`config.mk`:
```
export PLATFORM = ihp-sg13g2
export DESIGN_NAME = i2c_write_master
export DESIGN_NICKNAME = d
export VERILOG_FILES = /design/src/rtl/i2c_write_master.sv
export SDC_FILE = /design/constraint.sdc
export NUM_CORES = 1
export LEC_CHECK = 0
export ABC_AREA = 1
export BUFFER_PORTS_ARGS = -buffer_cell sg13g2_buf_4
export CORE_AREA = 24 24 150 153
export DETAILED_ROUTE_END_ITERATION = 10
export DIE_AREA = 0 0 174 177
export HOLD_SLACK_MARGIN = 0.05
export SLEW_MARGIN = 10
export SYNTH_ARGS = -nofsm -noshare
export SYNTH_HDL_FRONTEND = slang
export SYNTH_SLANG_ARGS = --single-unit
```
`constraint.sdc`:
```
create_clock -name clk -period 1.7 [get_ports clk]
set_input_delay 0.34 -clock clk [delete_from_list [all_inputs] [get_ports clk]]
set_output_delay 0.34 -clock clk [all_outputs]
set_load 0.01 [all_outputs]
```
`src/rtl/i2c_write_master.sv`:
```
// ---------------------------------------------------------------------------
// i2c_write_master
//   I2C write-transaction master. It issues START, {dev_addr, W}, the
//   register address (MSB byte first), the payload (MSB byte first) and then
//   STOP. Every ACK is checked, and a NACK aborts straight to STOP. SCL
//   timing comes from a quarter-bit clock-enable divider. Slave clock
//   stretching freezes that divider. Pads are driven open-drain
//   (1 = release, 0 = pull low).
//
// Parameters
//   CLK_DIV  system clocks per quarter SCL bit period (>= 2)
//   ADDR_W   register address width, multiple of 8 (8..16)
//   DATA_W   payload width, multiple of 8 (8..32)
//
// Ports
//   clk       system clock
//   reset     synchronous active-high reset
//   start     request pulse, accepted only while busy = 0
//   dev_addr  7-bit slave address, latched on an accepted start
//   reg_addr  register address, latched on an accepted start
//   wdata     payload, latched on an accepted start
//   busy      transaction in progress
//   done      one-cycle pulse at the end of a transaction (ACK or NACK)
//   err       NACK seen in the last transaction
//   sda_in    SDA pad value (asynchronous, synchronised here)
//   sda_out   SDA open-drain control
//   scl_in    SCL pad value (asynchronous, synchronised here)
//   scl_out   SCL open-drain control
// ---------------------------------------------------------------------------
module i2c_write_master #(
  parameter int CLK_DIV = 125,
  parameter int ADDR_W  = 8,
  parameter int DATA_W  = 8
) (
  input  logic              clk,
  input  logic              reset,
  input  logic              start,
  input  logic [6:0]        dev_addr,
  input  logic [ADDR_W-1:0] reg_addr,
  input  logic [DATA_W-1:0] wdata,
  output logic              busy,
  output logic              done,
  output logic              err,
  input  logic              sda_in,
  output logic              sda_out,
  input  logic              scl_in,
  output logic              scl_out
);

  localparam int NBYTES  = 1 + ADDR_W / 8 + DATA_W / 8;
  localparam int SHIFT_W = 8 * NBYTES;
  localparam int DIV_W   = $clog2(CLK_DIV);
  localparam int BYTE_W  = $clog2(NBYTES);

  localparam logic [DIV_W-1:0]  DIV_LAST  = DIV_W'(CLK_DIV - 1);
  localparam logic [BYTE_W-1:0] BYTE_LAST = BYTE_W'(NBYTES - 1);

  typedef enum logic [2:0] {
    ST_IDLE  = 3'd0,
    ST_START = 3'd1,
    ST_BIT   = 3'd2,
    ST_ACK   = 3'd3,
    ST_STOP  = 3'd4,
    ST_DONE  = 3'd5
  } state_t;

  state_t              r_state;
  state_t              w_state_n;
  logic [1:0]          r_quarter;
  logic [1:0]          w_quarter_n;
  logic [2:0]          r_bit;
  logic [2:0]          w_bit_n;
  logic [BYTE_W-1:0]   r_byte;
  logic [BYTE_W-1:0]   w_byte_n;
  logic [SHIFT_W-1:0]  r_shift;
  logic [SHIFT_W-1:0]  w_shift_n;
  logic [DIV_W-1:0]    r_div;
  logic [1:0]          r_sda_sync;
  logic [1:0]          r_scl_sync;
  logic [1:0]          r_scl_out_d;
  logic                r_sda_out;
  logic                r_scl_out;
  logic                r_busy;
  logic                r_done;
  logic                r_err;
  logic                w_err_n;
  logic                w_sda_n;
  logic                w_scl_n;
  logic                w_active;
  logic                w_stretch;
  logic                w_tick;
  logic                w_sda_s;
  logic                w_scl_s;

  assign busy    = r_busy;
  assign done    = r_done;
  assign err     = r_err;
  assign sda_out = r_sda_out;
  assign scl_out = r_scl_out;

  assign w_sda_s  = r_sda_sync[1];
  assign w_scl_s  = r_scl_sync[1];
  assign w_active = (r_state != ST_IDLE) && (r_state != ST_DONE);

  // The synchronised scl_in lags the pad by two cycles. Our own scl_out is
  // therefore compared through the same two-cycle delay. Without this, every
  // release of SCL would look like a two-cycle stretch.
  assign w_stretch = r_scl_out & r_scl_out_d[1] & ~w_scl_s;
  assign w_tick    = w_active & ~w_stretch & (r_div == DIV_LAST);

  // Double-flop the pad inputs and delay scl_out to match the scl_in lag.
  always_ff @(posedge clk) begin
    if (reset) begin
      r_sda_sync  <= 2'b11;
      r_scl_sync  <= 2'b11;
      r_scl_out_d <= 2'b11;
    end else begin
      r_sda_sync  <= {r_sda_sync[0], sda_in};
      r_scl_sync  <= {r_scl_sync[0], scl_in};
      r_scl_out_d <= {r_scl_out_d[0], r_scl_out};
    end
  end

  // Quarter-bit divider: held at zero when idle, frozen while stretched.
  always_ff @(posedge clk) begin
    if (reset) begin
      r_div <= {DIV_W{1'b0}};
    end else if (!w_active) begin
      r_div <= {DIV_W{1'b0}};
    end else if (w_stretch) begin
      r_div <= r_div;
    end else if (w_tick) begin
      r_div <= {DIV_W{1'b0}};
    end else begin
      r_div <= r_div + DIV_W'(1);
    end
  end

  // Next-state logic: one quarter step per tick.
  always_comb begin
    w_state_n   = r_state;
    w_quarter_n = r_quarter;
    w_bit_n     = r_bit;
    w_byte_n    = r_byte;
    w_shift_n   = r_shift;
    w_err_n     = r_err;
    case (r_state)
      ST_IDLE: begin
        if (start) begin
          w_state_n   = ST_START;
          w_quarter_n = 2'd0;
          w_bit_n     = 3'd0;
          w_byte_n    = {BYTE_W{1'b0}};
          w_shift_n   = {dev_addr, 1'b0, reg_addr, wdata};
          w_err_n     = 1'b0;
        end else begin
          w_state_n = ST_IDLE;
        end
      end
      ST_START: begin
        if (w_tick) begin
          if (r_quarter == 2'd1) begin
            w_state_n   = ST_BIT;
            w_quarter_n = 2'd0;
          end else begin
            w_quarter_n = r_quarter + 2'd1;
          end
        end else begin
          w_state_n = ST_START;
        end
      end
      ST_BIT: begin
        if (w_tick) begin
          if (r_quarter == 2'd3) begin
            w_quarter_n = 2'd0;
            w_shift_n   = {r_shift[SHIFT_W-2:0], 1'b0};
            if (r_bit == 3'd7) begin
              w_state_n = ST_ACK;
              w_bit_n   = 3'd0;
            end else begin
              w_bit_n = r_bit + 3'd1;
            end
          end else begin
            w_quarter_n = r_quarter + 2'd1;
          end
        end else begin
          w_state_n = ST_BIT;
        end
      end
      ST_ACK: begin
        if (w_tick) begin
          if (r_quarter == 2'd2) begin
            // ACK sample point: a high SDA here is a NACK. r_err was
            // cleared at start, so it marks the NACK for this transaction.
            w_err_n     = r_err | w_sda_s;
            w_quarter_n = 2'd3;
          end else if (r_quarter == 2'd3) begin
            w_quarter_n = 2'd0;
            if (r_err || (r_byte == BYTE_LAST)) begin
              w_state_n = ST_STOP;
            end else begin
              w_state_n = ST_BIT;
              w_byte_n  = r_byte + BYTE_W'(1);
            end
          end else begin
            w_quarter_n = r_quarter + 2'd1;
          end
        end else begin
          w_state_n = ST_ACK;
        end
      end
      ST_STOP: begin
        if (w_tick) begin
          if (r_quarter == 2'd2) begin
            w_state_n   = ST_DONE;
            w_quarter_n = 2'd0;
          end else begin
            w_quarter_n = r_quarter + 2'd1;
          end
        end else begin
          w_state_n = ST_STOP;
        end
      end
      ST_DONE: begin
        w_state_n = ST_IDLE;
      end
      default: begin
        w_state_n   = ST_IDLE;
        w_quarter_n = 2'd0;
      end
    endcase
  end

  // Pad levels for the upcoming state. They are registered so that the
  // pads change on the same edge as the state.
  always_comb begin
    w_sda_n = 1'b1;
    w_scl_n = 1'b1;
    case (w_state_n)
      ST_IDLE: begin
        w_sda_n = 1'b1;
        w_scl_n = 1'b1;
      end
      ST_START: begin
        w_sda_n = 1'b0;
        w_scl_n = (w_quarter_n == 2'd0);
      end
      ST_BIT: begin
        w_sda_n = w_shift_n[SHIFT_W-1];
        w_scl_n = (w_quarter_n == 2'd1) || (w_quarter_n == 2'd2);
      end
      ST_ACK: begin
        w_sda_n = 1'b1;
        w_scl_n = (w_quarter_n == 2'd1) || (w_quarter_n == 2'd2);
      end
      ST_STOP: begin
        w_sda_n = (w_quarter_n == 2'd2);
        w_scl_n = (w_quarter_n != 2'd0);
      end
      ST_DONE: begin
        w_sda_n = 1'b1;
        w_scl_n = 1'b1;
      end
      default: begin
        w_sda_n = 1'b1;
        w_scl_n = 1'b1;
      end
    endcase
  end

  // State, datapath and output registers.
  always_ff @(posedge clk) begin
    if (reset) begin
      r_state   <= ST_IDLE;
      r_quarter <= 2'd0;
      r_bit     <= 3'd0;
      r_byte    <= {BYTE_W{1'b0}};
      r_shift   <= {SHIFT_W{1'b0}};
      r_err     <= 1'b0;
      r_sda_out <= 1'b1;
      r_scl_out <= 1'b1;
      r_busy    <= 1'b0;
      r_done    <= 1'b0;
    end else begin
      r_state   <= w_state_n;
      r_quarter <= w_quarter_n;
      r_bit     <= w_bit_n;
      r_byte    <= w_byte_n;
      r_shift   <= w_shift_n;
      r_err     <= w_err_n;
      r_sda_out <= w_sda_n;
      r_scl_out <= w_scl_n;
      r_busy    <= (w_state_n != ST_IDLE) && (w_state_n != ST_DONE);
      r_done    <= (w_state_n == ST_DONE);
    end
  end

endmodule

```
# Yosys cells after proc, flatten, opt, wreduce, memory -nomap -nowiden
# Cells that the tools add are included.
[op_classes] n_addsub=4 mul=0 n_div=0 n_lt_le_gt_ge=0 eq_ne=28 shift=0 n_mux=45 n_bitwise=8 reduce_logical=16
[ops] op="24-bit 2-to-1 mux" count=3
[ops] op="24-bit case mux with 2 select lines" count=1
[ops] op="3-bit 2-to-1 mux" count=15
[ops] op="2-bit 2-to-1 mux" count=14
[ops] op="2-bit inequality test (second input constant)" count=8
[ops] op="3-bit == test (second input constant)" count=5
[ops] op="3-bit case mux with 5 select lines" count=1
[ops] op="3-bit by 2-bit == test with 1-bit output (second input constant)" count=4
[ops] op="2-bit case mux with 6 select lines" count=1
[ops] op="2-bit == test (second input constant)" count=4
[ops] op="4-bit AND reduction" count=2
[ops] op="7-bit by 1-bit adder with 7-bit output (second input constant)" count=1
[ops] op="7-bit == test (second input constant)" count=1
[ops] op="7-bit 2-to-1 mux" count=1
[ops] op="3-bit by 1-bit == test with 1-bit output (second input constant)" count=2
[ops] op="3-bit inequality test (second input constant)" count=2
[ops] op="1-bit case mux with 3 select lines" count=2
[ops] op="3-bit case mux with 2 select lines" count=1
[ops] op="6-bit AND reduction" count=1
[ops] op="2-bit nonzero test" count=3
[ops] op="3-bit nonzero test" count=2
[ops] op="2-bit by 1-bit adder with 2-bit output (second input constant)" count=2
[ops] op="1-bit AND" count=4
[ops] op="2-bit by 1-bit == test with 1-bit output (second input constant)" count=2
[ops] op="11 further kinds" count=19
[totals] regBits=52 latchBits=0 ram_bits=0 romBits=0 inputBits=28 out_inout_bits=5 word_cells=116 n_memories=0

# Depth between registers and ports, before layout
# Gate-level depths: netlist (run 1).
[logic_depth] depth_word=10 depth_mapped=14 depth_no_buf=14

# Least setup slack after synthesis (run 1)
# OpenSTA, ideal clock, no wires.
[synth_timing] path_kind="register to register" from="register r_state[2]" to="register r_sda_out, in the netlist sda_out" setup_time_ps=120 t_arrival_ps=1130 t_required_ps=1580 slack_ps=450 stages_incl_launch_ff=12 n_path_buf=0 period_less_slack_ps=1250 path_cell_list="dfrbpq_1 > nand2b_2 > nand2_2 > nor2_1 > nand2_2 > nand2_1 > and2_1 > inv_1 > nor3_1 > nand2_1 > or2_1 > nand3_1"
[synth_between] elab_chain_len=8 elab_cells_between_ends=34 cone_classes="eq/ne (10); mux (19); bitwise (2); reduce/logical (3)"
[synth_rtl] element="start: declaration" line_no="67" rtl="state_t r_state;"
[synth_rtl] element="start signal: assignment" line_no="285" rtl="r_state <= w_state_n;"
[synth_rtl] element="3-bit inequality test / 3-bit nonzero test (equally long branches)" line_no="103" rtl="assign w_active = (r_state != ST_IDLE) && (r_state != ST_DONE);"
[synth_rtl] element="1-bit logical AND" line_no="103"
[synth_rtl] element="1-bit AND (2 in a row)" line_no="109" rtl="assign w_tick = w_active & ~w_stretch & (r_div == DIV_LAST);"
[synth_rtl] element="3-bit 2-to-1 mux, or another cell as far along" line_no="213" rtl="if (w_tick) begin"
[synth_rtl] element="3-bit case mux with 5 select lines / 2-bit case mux with 6 select lines (equally long branches)" line_no="147" rtl="case (r_state)"
[synth_rtl] element="3-bit == test, or another cell as far along" line_no="239" rtl="case (w_state_n)"
[synth_rtl] element="1-bit case mux with 3 select lines (*)" line_no="239"
[synth_rtl] element="end signal: assignment" line_no="291" rtl="r_sda_out <= w_sda_n;"
[synth_rtl] element="end: declaration" line_no="81" rtl="logic r_sda_out;"
# Mark *: on every way between the ends. The rest lies on a longest branch, timed or not. The select of a mux whose other input is x is not followed.
# A chain may end at the register's enable or synchronous reset.

# Final worst setup path (run 1)
[layout_timing] from="register r_state[2]" to="register r_shift[18]"
[layout_between] elab_chain_len=6 elab_cells_between_ends=13 cone_classes="eq/ne (5); mux (1); bitwise (2); reduce/logical (5)"
[layout_rtl] element="3-bit inequality test / 3-bit nonzero test (equally long branches)" line_no="103"
[layout_rtl] element="1-bit logical AND" line_no="103"
[layout_rtl] element="1-bit AND (2 in a row)" line_no="109"
[layout_rtl] element="2-bit inequality test (no source line)"
[layout_rtl] element="4-bit AND reduction (no source line)"
[layout_rtl] element="end signal: assignment" line_no="278" rtl="r_shift <= {SHIFT_W{1'b0}};"
[layout_rtl] element="end signal: assignment" line_no="289" rtl="r_shift <= w_shift_n;"
[layout_rtl] element="end: declaration" line_no="75" rtl="logic [SHIFT_W-1:0] r_shift;"
# Several ways; a longest one is shown, not always the timed one.

==> flow_summary.json, run 1 <==
{
  "cts-root-buf": "buf_4",
  "metal4WireLength_um": 99,
  "p_per_area_nw_per_um2": 421,
  "post_cts_resized": 0,
  "fin_crit_sh_pct": 87.9,
  "required_ns": 1.81,
  "tightest_slew_ns": 0.210,
  "synth_cell_types": 23,
  "start_kind": "flop",
  "syn-cell-area_um2": 4660,
  "drt-metal2-wl_um": 4490,
  "avgRoutedWirePerCell_um": 20.0,
  "htree_levels": 3,
  "antenna_found_initial": 0,
  "synthTopCellsByArea": "dfrbpq_1 55%, nand2_1 10%, a21oi_1 7.4%",
  "drtAntennaViolNets": 0,
  "syn_inst": 311,
  "seq_area_um2": 2550,
  "worstSetupPathType": "reg -> reg",
  "fin_ws_ns": 0.206,
  "grt.total_usage_pct": 3.81,
  "dieHeight_um": 177,
  "hold_buffers": 0,
  "skew_ns": 0.00739,
  "postCtsSetupBuffers": 0,
  "vias": 2182,
  "max_cap_violations": 0,
  "port_buffers": 32,
  "crit_path_end_kind": "flop",
  "multi_input_area_um2": 1850,
  "max-slew-margin-rel_pct": 91.6,
  "fmax_ghz": 0.669,
  "yosysMostFrequentCell": "nand2_1",
  "wirelength_um": 8290,
  "ys_warn_count": 1,
  "hold_violations": 0,
  "worst_path_largest_cell_delay_ns": 0.23,
  "clk_latency_ns": 0.23,
  "status": "completed",
  "fp.dieArea_um2": 30800,
  "cts_buffer_depth": 2,
  "first_global_vias": 2295,
  "cts_sinks": 52,
  "drt_iter0_markers": 87,
  "drive_gt1_share_pct": 11.6,
  "worst_ep_arrival_time_ns": 1.60,
  "crit_path_frequent_cell": "nor2_2",
  "path_cells": "nand2b_2, nand2_2, nor2_1, nand3_1, nor2_2, nor2_2, buf_2, buf_1, a22oi_1, a21oi_1",
  "utilization_pct": 36.4,
  "dp_hpwl_um": 6720,
  "fp.dieW_um": 174,
  "cts_tree": "built",
  "placed_cells": 402,
  "synth_top_area_share_pct": 54.6,
  "final_nets": 441,
  "cts.clk_slew.worst_paths_ns": 0.05,
  "synth_top_area_cell": "dfrbpq_1",
  "syn_area_per_cell_um2": 15.0,
  "grt-ovfl-total": 0,
  "hp-class": "in -> reg",
  "via_per_inst": 5.26,
  "rsz0062_at_grt": "false",
  "rows": 33,
  "metal3_wirelength_um": 3700,
  "synth_flop_cell": "dfrbpq_1",
  "ios": 33,
  "p_leak_nw": 633,
  "period_minus_slack_ns": 1.49,
  "drt_first_pass_iters": 4,
  "finalMaxSlewViolations": 0,
  "yosysSeqAreaShare_pct": 54.6,
  "numCtsBuffers": 9,
  "synthToLayoutAreaGrowth_pct": 22.4,
  "n_fill_cell": 1059,
  "drv_fanout": 0,
  "gp_congestion": 0.484,
  "drcViolationCount": 0,
  "fin_cells": 415,
  "critical-path-slowest-cell": "dfrbpq_1",
  "grt_pass1_wl_um": 13500,
  "tns_ns": 0,
  "setup_viol": 0,
  "synth_common_cells": "64 x nand2_1, 52 x dfrbpq_1, 38 x a21oi_1, 33 x inv_1, 33 x nor2_1",
  "core_area_um2": 15700,
  "finalPower_mw": 2.41,
  "pre_cts_ws_ns": 0.222,
  "cp_max_fo": 8,
  "irDropWorstVdd_mv": 4.63,
  "diodes": 0,
  "grt_max_degree": 9,
  "ys_seq_elements": 52,
  "taps": 0,
  "start_util_pct": 29.7
}
## cells by family after synthesis
group	count (synthesis)	share of synthesized area, %
flip-flops	52	54.6
XOR/XNOR	2	0.622
AND/OR/NAND/NOR	147	25.4
other	1	0.156
AO/OA/AOI/OAI	66	13.7
buffers and inverters	43	5.49
## metrics by stage
step / hold WS, ns / area (um^2)
2_1_floorplan: 0.253 / 5030
3_3_place_gp: 0.255 / 5560
3_5_place_dp: 0.262 / 5560
4_1_cts: 0.247 / 5710
5_1_grt: 0.228 / 5710
6_report: 0.264 / 5710
## cells in the final DEF (no fill, tap or decap)
| cell type | count |
|---|---|
| xnor2_1 | 2 |
| nand2b_1 | 10 |
| nand2_2 | 2 |
| inv_1 | 37 |
| nand3_1 | 13 |
| dfrbpq_1 | 52 |
| a21oi_1 | 38 |
| tiehi | 52 |
| or2_1 | 1 |
| nand4_1 | 2 |
| nor2_1 | 33 |
| nor2_2 | 2 |
| nor3_1 | 10 |
| nand2b_2 | 1 |
| a22oi_1 | 23 |
| buf_4 | 41 |
| and3_1 | 2 |
| buf_1 | 16 |
| nor4_1 | 2 |
| buf_2 | 2 |
| nand2_1 | 64 |
| and2_1 | 2 |
| nor2b_1 | 3 |
| o21ai_1 | 5 |
## worst paths after layout
kind	from	to	slack (ns)	cells past startpoint
min reg2reg	r_scl_sync[0]$_SDFF_PP1_	r_scl_sync[1]$_SDFF_PP1_	0.27	1
min	sda_in	r_sda_sync[0]$_SDFF_PP1_	0.26	2
max	r_state[2]$_SDFF_PP0_	r_shift[18]$_SDFFE_PP0P_	0.21	10
max reg2reg	r_state[2]$_SDFF_PP0_	r_shift[18]$_SDFFE_PP0P_	0.21	10
## power by group
part	internal, mW	total (mW)	switching (mW)
Combinational	0.0917	0.205	0.113
Clock	0.202	0.470	0.267
Sequential	1.71	1.73	0.0225
Total	2.00	2.41	0.402
## routing by layer
| layer | track usage (%) | vias up | part of all wire (%) |
|---|---|---|---|
| Metal3 | 6.23 | 25 | 45 |
| Metal2 | 9.39 | 931 | 54 |
| Metal4 | 0 | 0 | 1.2 |
| Metal5 | 0 | - | 0 |
| Metal1 | - | 1226 | - |
## state kept, by name (all words and copies together) (netlist names)
| name | count |
|---|---|
| r_bit | 3 |
| scl_out | 1 |
| done | 1 |
| r_scl_sync | 2 |
| sda_out | 1 |
| r_scl_out_d | 2 |
| r_sda_sync | 2 |
| r_shift | 24 |
| r_quarter | 2 |
| r_state | 3 |
| r_byte | 2 |
| busy | 1 |
| err | 1 |
| r_div | 7 |
## critical path, delay by kind of cell (launching register included)
| kind | cells | cell delay (ns) |
|---|---|---|
| compound gates | 2 | 0.17 |
| buf+inv | 2 | 0.27 |
| flops | 1 | 0.23 |
| simple gates | 6 | 0.70 |
## final cells by class
class                           instances  area share, %
Inverter                               33           3.15
Clock inverter                          4          0.381
Timing Repair Buffer                   50           10.5
Multi-Input combinational cell        215           32.5
Clock buffer                            9           2.29
Tie cell                               52           6.61
Sequential cell                        52           44.6
Power figures use the tool's default switching activity.
==> run 2, diff against run 1 <==
ABC_CLOCK_PERIOD_IN_PS = 1700   (was default)
PLACE_DENSITY_LB_ADDON = 0.2   (was default)
SETUP_SLACK_MARGIN = 0.15   (was default)
==> run 2 against run 1 <==
  * Non-clock buffer count increased by 8
  * Sequential cell count did not move
  * Highest routed layer unchanged
  * Global-route usage up 0.18 points
==> flow_summary.json, run 2 (synthesis results as in run 1) <==
{
  "status": "completed",
  "start_util_pct": 29.7,
  "cts_tree": "built",
  "core_area_um2": 15700,
  "p_leak_nw": 624,
  "fp.dieW_um": 174,
  "drive_gt1_share_pct": 13.9,
  "worstSetupStartpoint": "r_state[2]$_SDFF_PP0_",
  "crit_path_end_kind": "flop",
  "grt_pass1_wl_um": 13800,
  "dieHeight_um": 177,
  "largest-register": "r_shift",
  "numCtsBuffers": 9,
  "swShare_pct": 17.5,
  "taps": 0,
  "drt_iter0_markers": 79,
  "max_cap_violations": 0,
  "required_ns": 1.83,
  "final_nets": 449,
  "r2r_end": "scl_out$_SDFF_PP1_",
  "drtAntennaViolNets": 0,
  "start_kind": "flop",
  "dp_hpwl_um": 6770,
  "fin_crit_sh_pct": 82.5,
  "clk_latency_ns": 0.24,
  "period_minus_slack_ns": 1.40,
  "rows": 33,
  "worst_ep_arrival_time_ns": 1.53,
  "r2r_start": "r_state[2]$_SDFF_PP0_",
  "via_per_inst": 5.17,
  "r2r_cells": 14,
  "final_common_cell": "nand2_1",
  "vias": 2185,
  "finalPower_mw": 2.43,
  "avgRoutedWirePerCell_um": 20.4,
  "most-common-layout-cells": "64 x nand2_1, 52 x dfrbpq_1, 52 x tiehi",
  "irDropWorstVdd_mv": 11.2,
  "pwr-share-seq_pct": 71.1,
  "rsz0062_at_grt": "true",
  "ios": 33,
  "wirelength_um": 8610,
  "tns_ns": 0,
  "cp_max_fo": 6,
  "largest_reg_flops": 24,
  "pre_cts_ws_ns": 0.151,
  "drt_first_pass_iters": 4,
  "r2r_slack_ns": 0.30,
  "switchingPower_uw": 425,
  "gp_congestion": 0.478,
  "antenna_found_initial": 0,
  "fmax_ghz": 0.713,
  "finalMaxSlewViolations": 0,
  "fin_ws_ns": 0.298,
  "drcViolationCount": 0,
  "endpoint": "scl_out$_SDFF_PP1_",
  "grt.total_usage_pct": 4.00,
  "setup_viol": 0,
  "skew_ns": 0.00853,
  "cts_buffer_depth": 2,
  "tightest_slew_ns": 0.208,
  "cts_sinks": 52,
  "max-slew-margin-rel_pct": 91.7,
  "port_buffers": 32,
  "diodes": 0,
  "first_global_vias": 2312,
  "worstSetupPathType": "reg -> reg",
  "internal-power_mw": 2.01,
  "top_regs": "r_shift: 24 flops, r_div: 7 flops",
  "htree_levels": 3,
  "drv_fanout": 0,
  "synthToLayoutAreaGrowth_pct": 24.5,
  "hp-class": "in -> reg",
  "fp.dieArea_um2": 30800,
  "hold_violations": 0,
  "grt_max_degree": 9,
  "pwr-share-clk_pct": 20.1,
  "cts-root-buf": "buf_4",
  "combPwrFrac_pct": 8.7,
  "whs_ns": 0.257,
  "cts.clk_slew.worst_paths_ns": 0.06,
  "p_per_area_nw_per_um2": 419,
  "grt-ovfl-total": 0
}
## run 2: cell types whose count changed in the layout (fill, tap and decap cells not counted), sizes merged
cell,change
buf,+8
## run 2: cell type report
| type | count | area [um^2] |
|---|---|---|
| Sequential cell | 52 | 2550 |
| Multi-Input combinational cell | 215 | 1880 |
| Clock buffer | 9 | 131 |
| Timing Repair Buffer | 58 | 671 |
| Fill cell | 1072 | 9880 |
| Inverter | 33 | 180 |
| Tie cell | 52 | 377 |
| Clock inverter | 4 | 21.8 |
## run 2: how the worst min path moves through the flow
stage,start,end,slack (ns),cells past startpoint
finish,scl_in,r_scl_sync[0]$_SDFF_PP1_,0.26,2
global route,sda_in,r_sda_sync[0]$_SDFF_PP1_,0.23,2
CTS,scl_in,r_scl_sync[0]$_SDFF_PP1_,0.24,2
detailed placement,r_scl_sync[0]$_SDFF_PP1_,r_scl_sync[1]$_SDFF_PP1_,0.27,1
global placement,r_scl_sync[0]$_SDFF_PP1_,r_scl_sync[1]$_SDFF_PP1_,0.27,1
floorplan,r_scl_out_d[0]$_SDFF_PP1_,r_scl_out_d[1]$_SDFF_PP1_,0.25,1
## run 2: per-layer routing
layer | wire (um) | global-route usage (%) | share of wire, %
Metal5 | 0 | 0 | 0
Metal4 | 29 | 0 | 0.34
Metal3 | 3970 | 6.55 | 46
Metal2 | 4610 | 9.80 | 54
## run 2: power by group through the flow
stage	Sequential, mW	Clock, mW	Combinational [mW]
2_1_floorplan	1.75	0	0.121
3_3_place_gp	1.75	0	0.207
3_5_place_dp	1.75	0	0.206
4_1_cts	1.73	0.512	0.207
5_1_grt	1.73	0.557	0.241
6_report	1.73	0.490	0.212
## run 2: critical path, stage by stage, from the launching register on
cell and delay (ns):
dfrbpq_1 0.23, nand2b_2 0.12, nand2_2 0.08, nor2_2 0.10
nand2_2 0.10, buf_1 0.11, nand2_1 0.04, nand2_1 0.05
nand2_1 0.04, nand3_1 0.13, nor2_1 0.11, nor2_1 0.05
nand2_1 0.04, nand2_1 0.05, nand2_1 0.03
## run 2: what timing repair did
item	CTS	global route
pin swaps	1	2
resized for setup	0	11
hold endpoints to repair	0	0
setup buffers	1	6
endpoints found under the setup margin	4	23
hold buffers	0	0
## run 2: through the flow
stage / instance area (um^2) / instances / util, %
2_1_floorplan: 5030 / 362 / -
3_3_place_gp: 5560 / 403 / 35.5
6_report: 5810 / 423 / 37.0
3_5_place_dp: 5560 / 403 / 35.5
4_1_cts: 5730 / 417 / 36.5
5_1_grt: 5810 / 423 / 37.0
==> run 3, diff against run 2 <==
ABC_CLOCK_PERIOD_IN_PS = 1400   (was 1700)
clock period = 1.4 ns   (was 1.7 ns; I/O delays follow)
==> run 3 against run 2 <==
  * Wire length increased by 8.9%
  * Sequential power increased by 22%
  * Count of clock-buffer cells in the layout unchanged
  * Clock power increased by 18%
  * Sequential cell count unchanged
  * Non-clock buffer count increased by 46
  * Sequential share of layout area decreased by 4.8 points
  * Largest cell class unchanged
==> flow_summary.json, run 3 (synthesis results as in run 1) <==
{
  "fin_crit_sh_pct": 92.3,
  "utilization_pct": 41.8,
  "wirelength_um": 9380,
  "hp-class": "in -> reg",
  "drtAntennaViolNets": 0,
  "max-slew-margin-rel_pct": 90.4,
  "worstSetupStartpoint": "r_div[4]$_SDFFE_PP0N_",
  "drt_iter0_markers": 88,
  "cp_max_fo": 4,
  "synthToLayoutAreaGrowth_pct": 40.5,
  "dieHeight_um": 177,
  "gp_congestion": 0.474,
  "final_nets": 495,
  "diodes": 0,
  "clk_latency_ns": 0.24,
  "worst_ep_arrival_time_ns": 1.42,
  "port_buffers": 32,
  "drcViolationCount": 0,
  "htree_levels": 3,
  "r2r_end": "scl_out$_SDFF_PP1_",
  "status": "completed",
  "largest_reg_flops": 24,
  "worstSetupPathType": "reg -> reg",
  "via_per_inst": 5.13,
  "cts-root-buf": "buf_4",
  "cts_buffer_depth": 2,
  "most-common-layout-cells": "54 x buf_1, 52 x tiehi, 45 x nand2_1, 45 x dfrbpq_1, 43 x buf_4",
  "antenna_found_initial": 0,
  "grt_max_degree": 9,
  "numCtsBuffers": 9,
  "hold_violations": 0,
  "fp.dieW_um": 174,
  "rsz0062_at_grt": "true",
  "final_common_cell": "buf_1",
  "required_ns": 1.53,
  "rows": 33,
  "drive_gt1_share_pct": 24.7,
  "start_util_pct": 29.7,
  "top_regs": "r_shift: 24 flops, r_div: 7 flops",
  "p_leak_nw": 596,
  "hold_path_depth": 2,
  "endpoint": "scl_out$_SDFF_PP1_",
  "fin_cells": 469,
  "tns_ns": 0,
  "cts.clk_slew.worst_paths_ns": 0.05,
  "placed_cells": 426,
  "core_area_um2": 15700,
  "grt-ovfl-total": 0,
  "r2r_start": "r_div[4]$_SDFFE_PP0N_",
  "period_minus_slack_ns": 1.29,
  "skew_ns": 0.00743,
  "setup_viol": 0,
  "fp.dieArea_um2": 30800,
  "tightest_slew_ns": 0.240,
  "r2r_cells": 15,
  "cts_sinks": 52,
  "grt_pass1_wl_um": 15000,
  "taps": 0,
  "drt_first_pass_iters": 4,
  "avgRoutedWirePerCell_um": 20.0,
  "ios": 33,
  "start_kind": "flop",
  "cts_tree": "built",
  "p_per_area_nw_per_um2": 462,
  "irDropWorstVdd_mv": 7.33,
  "crit_path_end_kind": "flop",
  "vias": 2404,
  "drv_fanout": 0,
  "fmax_ghz": 0.774,
  "dp_hpwl_um": 7000,
  "first_global_vias": 2505,
  "max_cap_violations": 0,
  "finalMaxSlewViolations": 0,
  "grt.total_usage_pct": 4.28,
  "r2r_slack_ns": 0.11,
  "largest-register": "r_shift"
}
==> run 3: routing by layer <==
layer	track usage (%)	up-vias	wire length, um
Metal3	6.78	31	4120
Metal1	-	1339	-
Metal4	0	0	233
Metal2	10.8	1034	5030
Metal5	0	-	0
==> run 3: timing repair <==
item,CTS,global route
endpoints found under the setup margin,29,37
hold buffers,0,0
setup buffers,18,12
pin swaps,16,21
gates resized for setup,46,28
==> run 3: worst min path at each step <==
| stage | from | to | slack (ns) |
|---|---|---|---|
| floorplan | r_scl_out_d[0]$_SDFF_PP1_ | r_scl_out_d[1]$_SDFF_PP1_ | 0.25 |
| global placement | r_scl_out_d[0]$_SDFF_PP1_ | r_scl_out_d[1]$_SDFF_PP1_ | 0.26 |
| detailed placement | r_scl_out_d[0]$_SDFF_PP1_ | r_scl_out_d[1]$_SDFF_PP1_ | 0.26 |
| CTS | scl_in | r_scl_sync[0]$_SDFF_PP1_ | 0.19 |
| global route | scl_in | r_scl_sync[0]$_SDFF_PP1_ | 0.18 |
| finish | scl_in | r_scl_sync[0]$_SDFF_PP1_ | 0.21 |
==> run 3: final cells by class <==
type / count / area [um^2]
tie cells: 52 / 377
clock buffers: 9 / 131
flip-flops and latches: 52 / 2560
inverters: 33 / 189
repair buffers: 104 / 1240
multi-input cells: 215 / 2040
clock inverters: 4 / 21.8
fillers: 1019 / 9130
==> run 3: critical path, cell delays in order (launching register included) <==
cell and delay [ns]:
dfrbpq_2 0.21, nand2_2 0.07, nor2_2 0.08, nand2_2 0.06
nor2_2 0.06, buf_2 0.08, nand3_1 0.12, inv_1 0.07
nand2_1 0.05, nand3_1 0.05, buf_4 0.10, nor2_2 0.03
nor2_1 0.06, nand2_1 0.05, nand2_1 0.04, nand2_1 0.04
==> run 3: stage by stage <==
step | total power [mW] | hold WS, ns | instance area, um^2 | worst slack (ns)
2_1_floorplan | 2.27 | 0.253 | 5040 | 0.157
3_3_place_gp | 2.40 | 0.257 | 5770 | 0.0256
3_5_place_dp | 2.40 | 0.260 | 5770 | 0.0290
4_1_cts | 3.01 | 0.187 | 6270 | 0.133
5_1_grt | 3.15 | 0.175 | 6560 | 0.00132
6_report | 3.03 | 0.206 | 6560 | 0.108
==> run 3: power breakdown <==
part / internal (mW) / switching (mW)
Sequential: 2.08 / 0.0276
Clock: 0.246 / 0.329
Combinational: 0.181 / 0.164
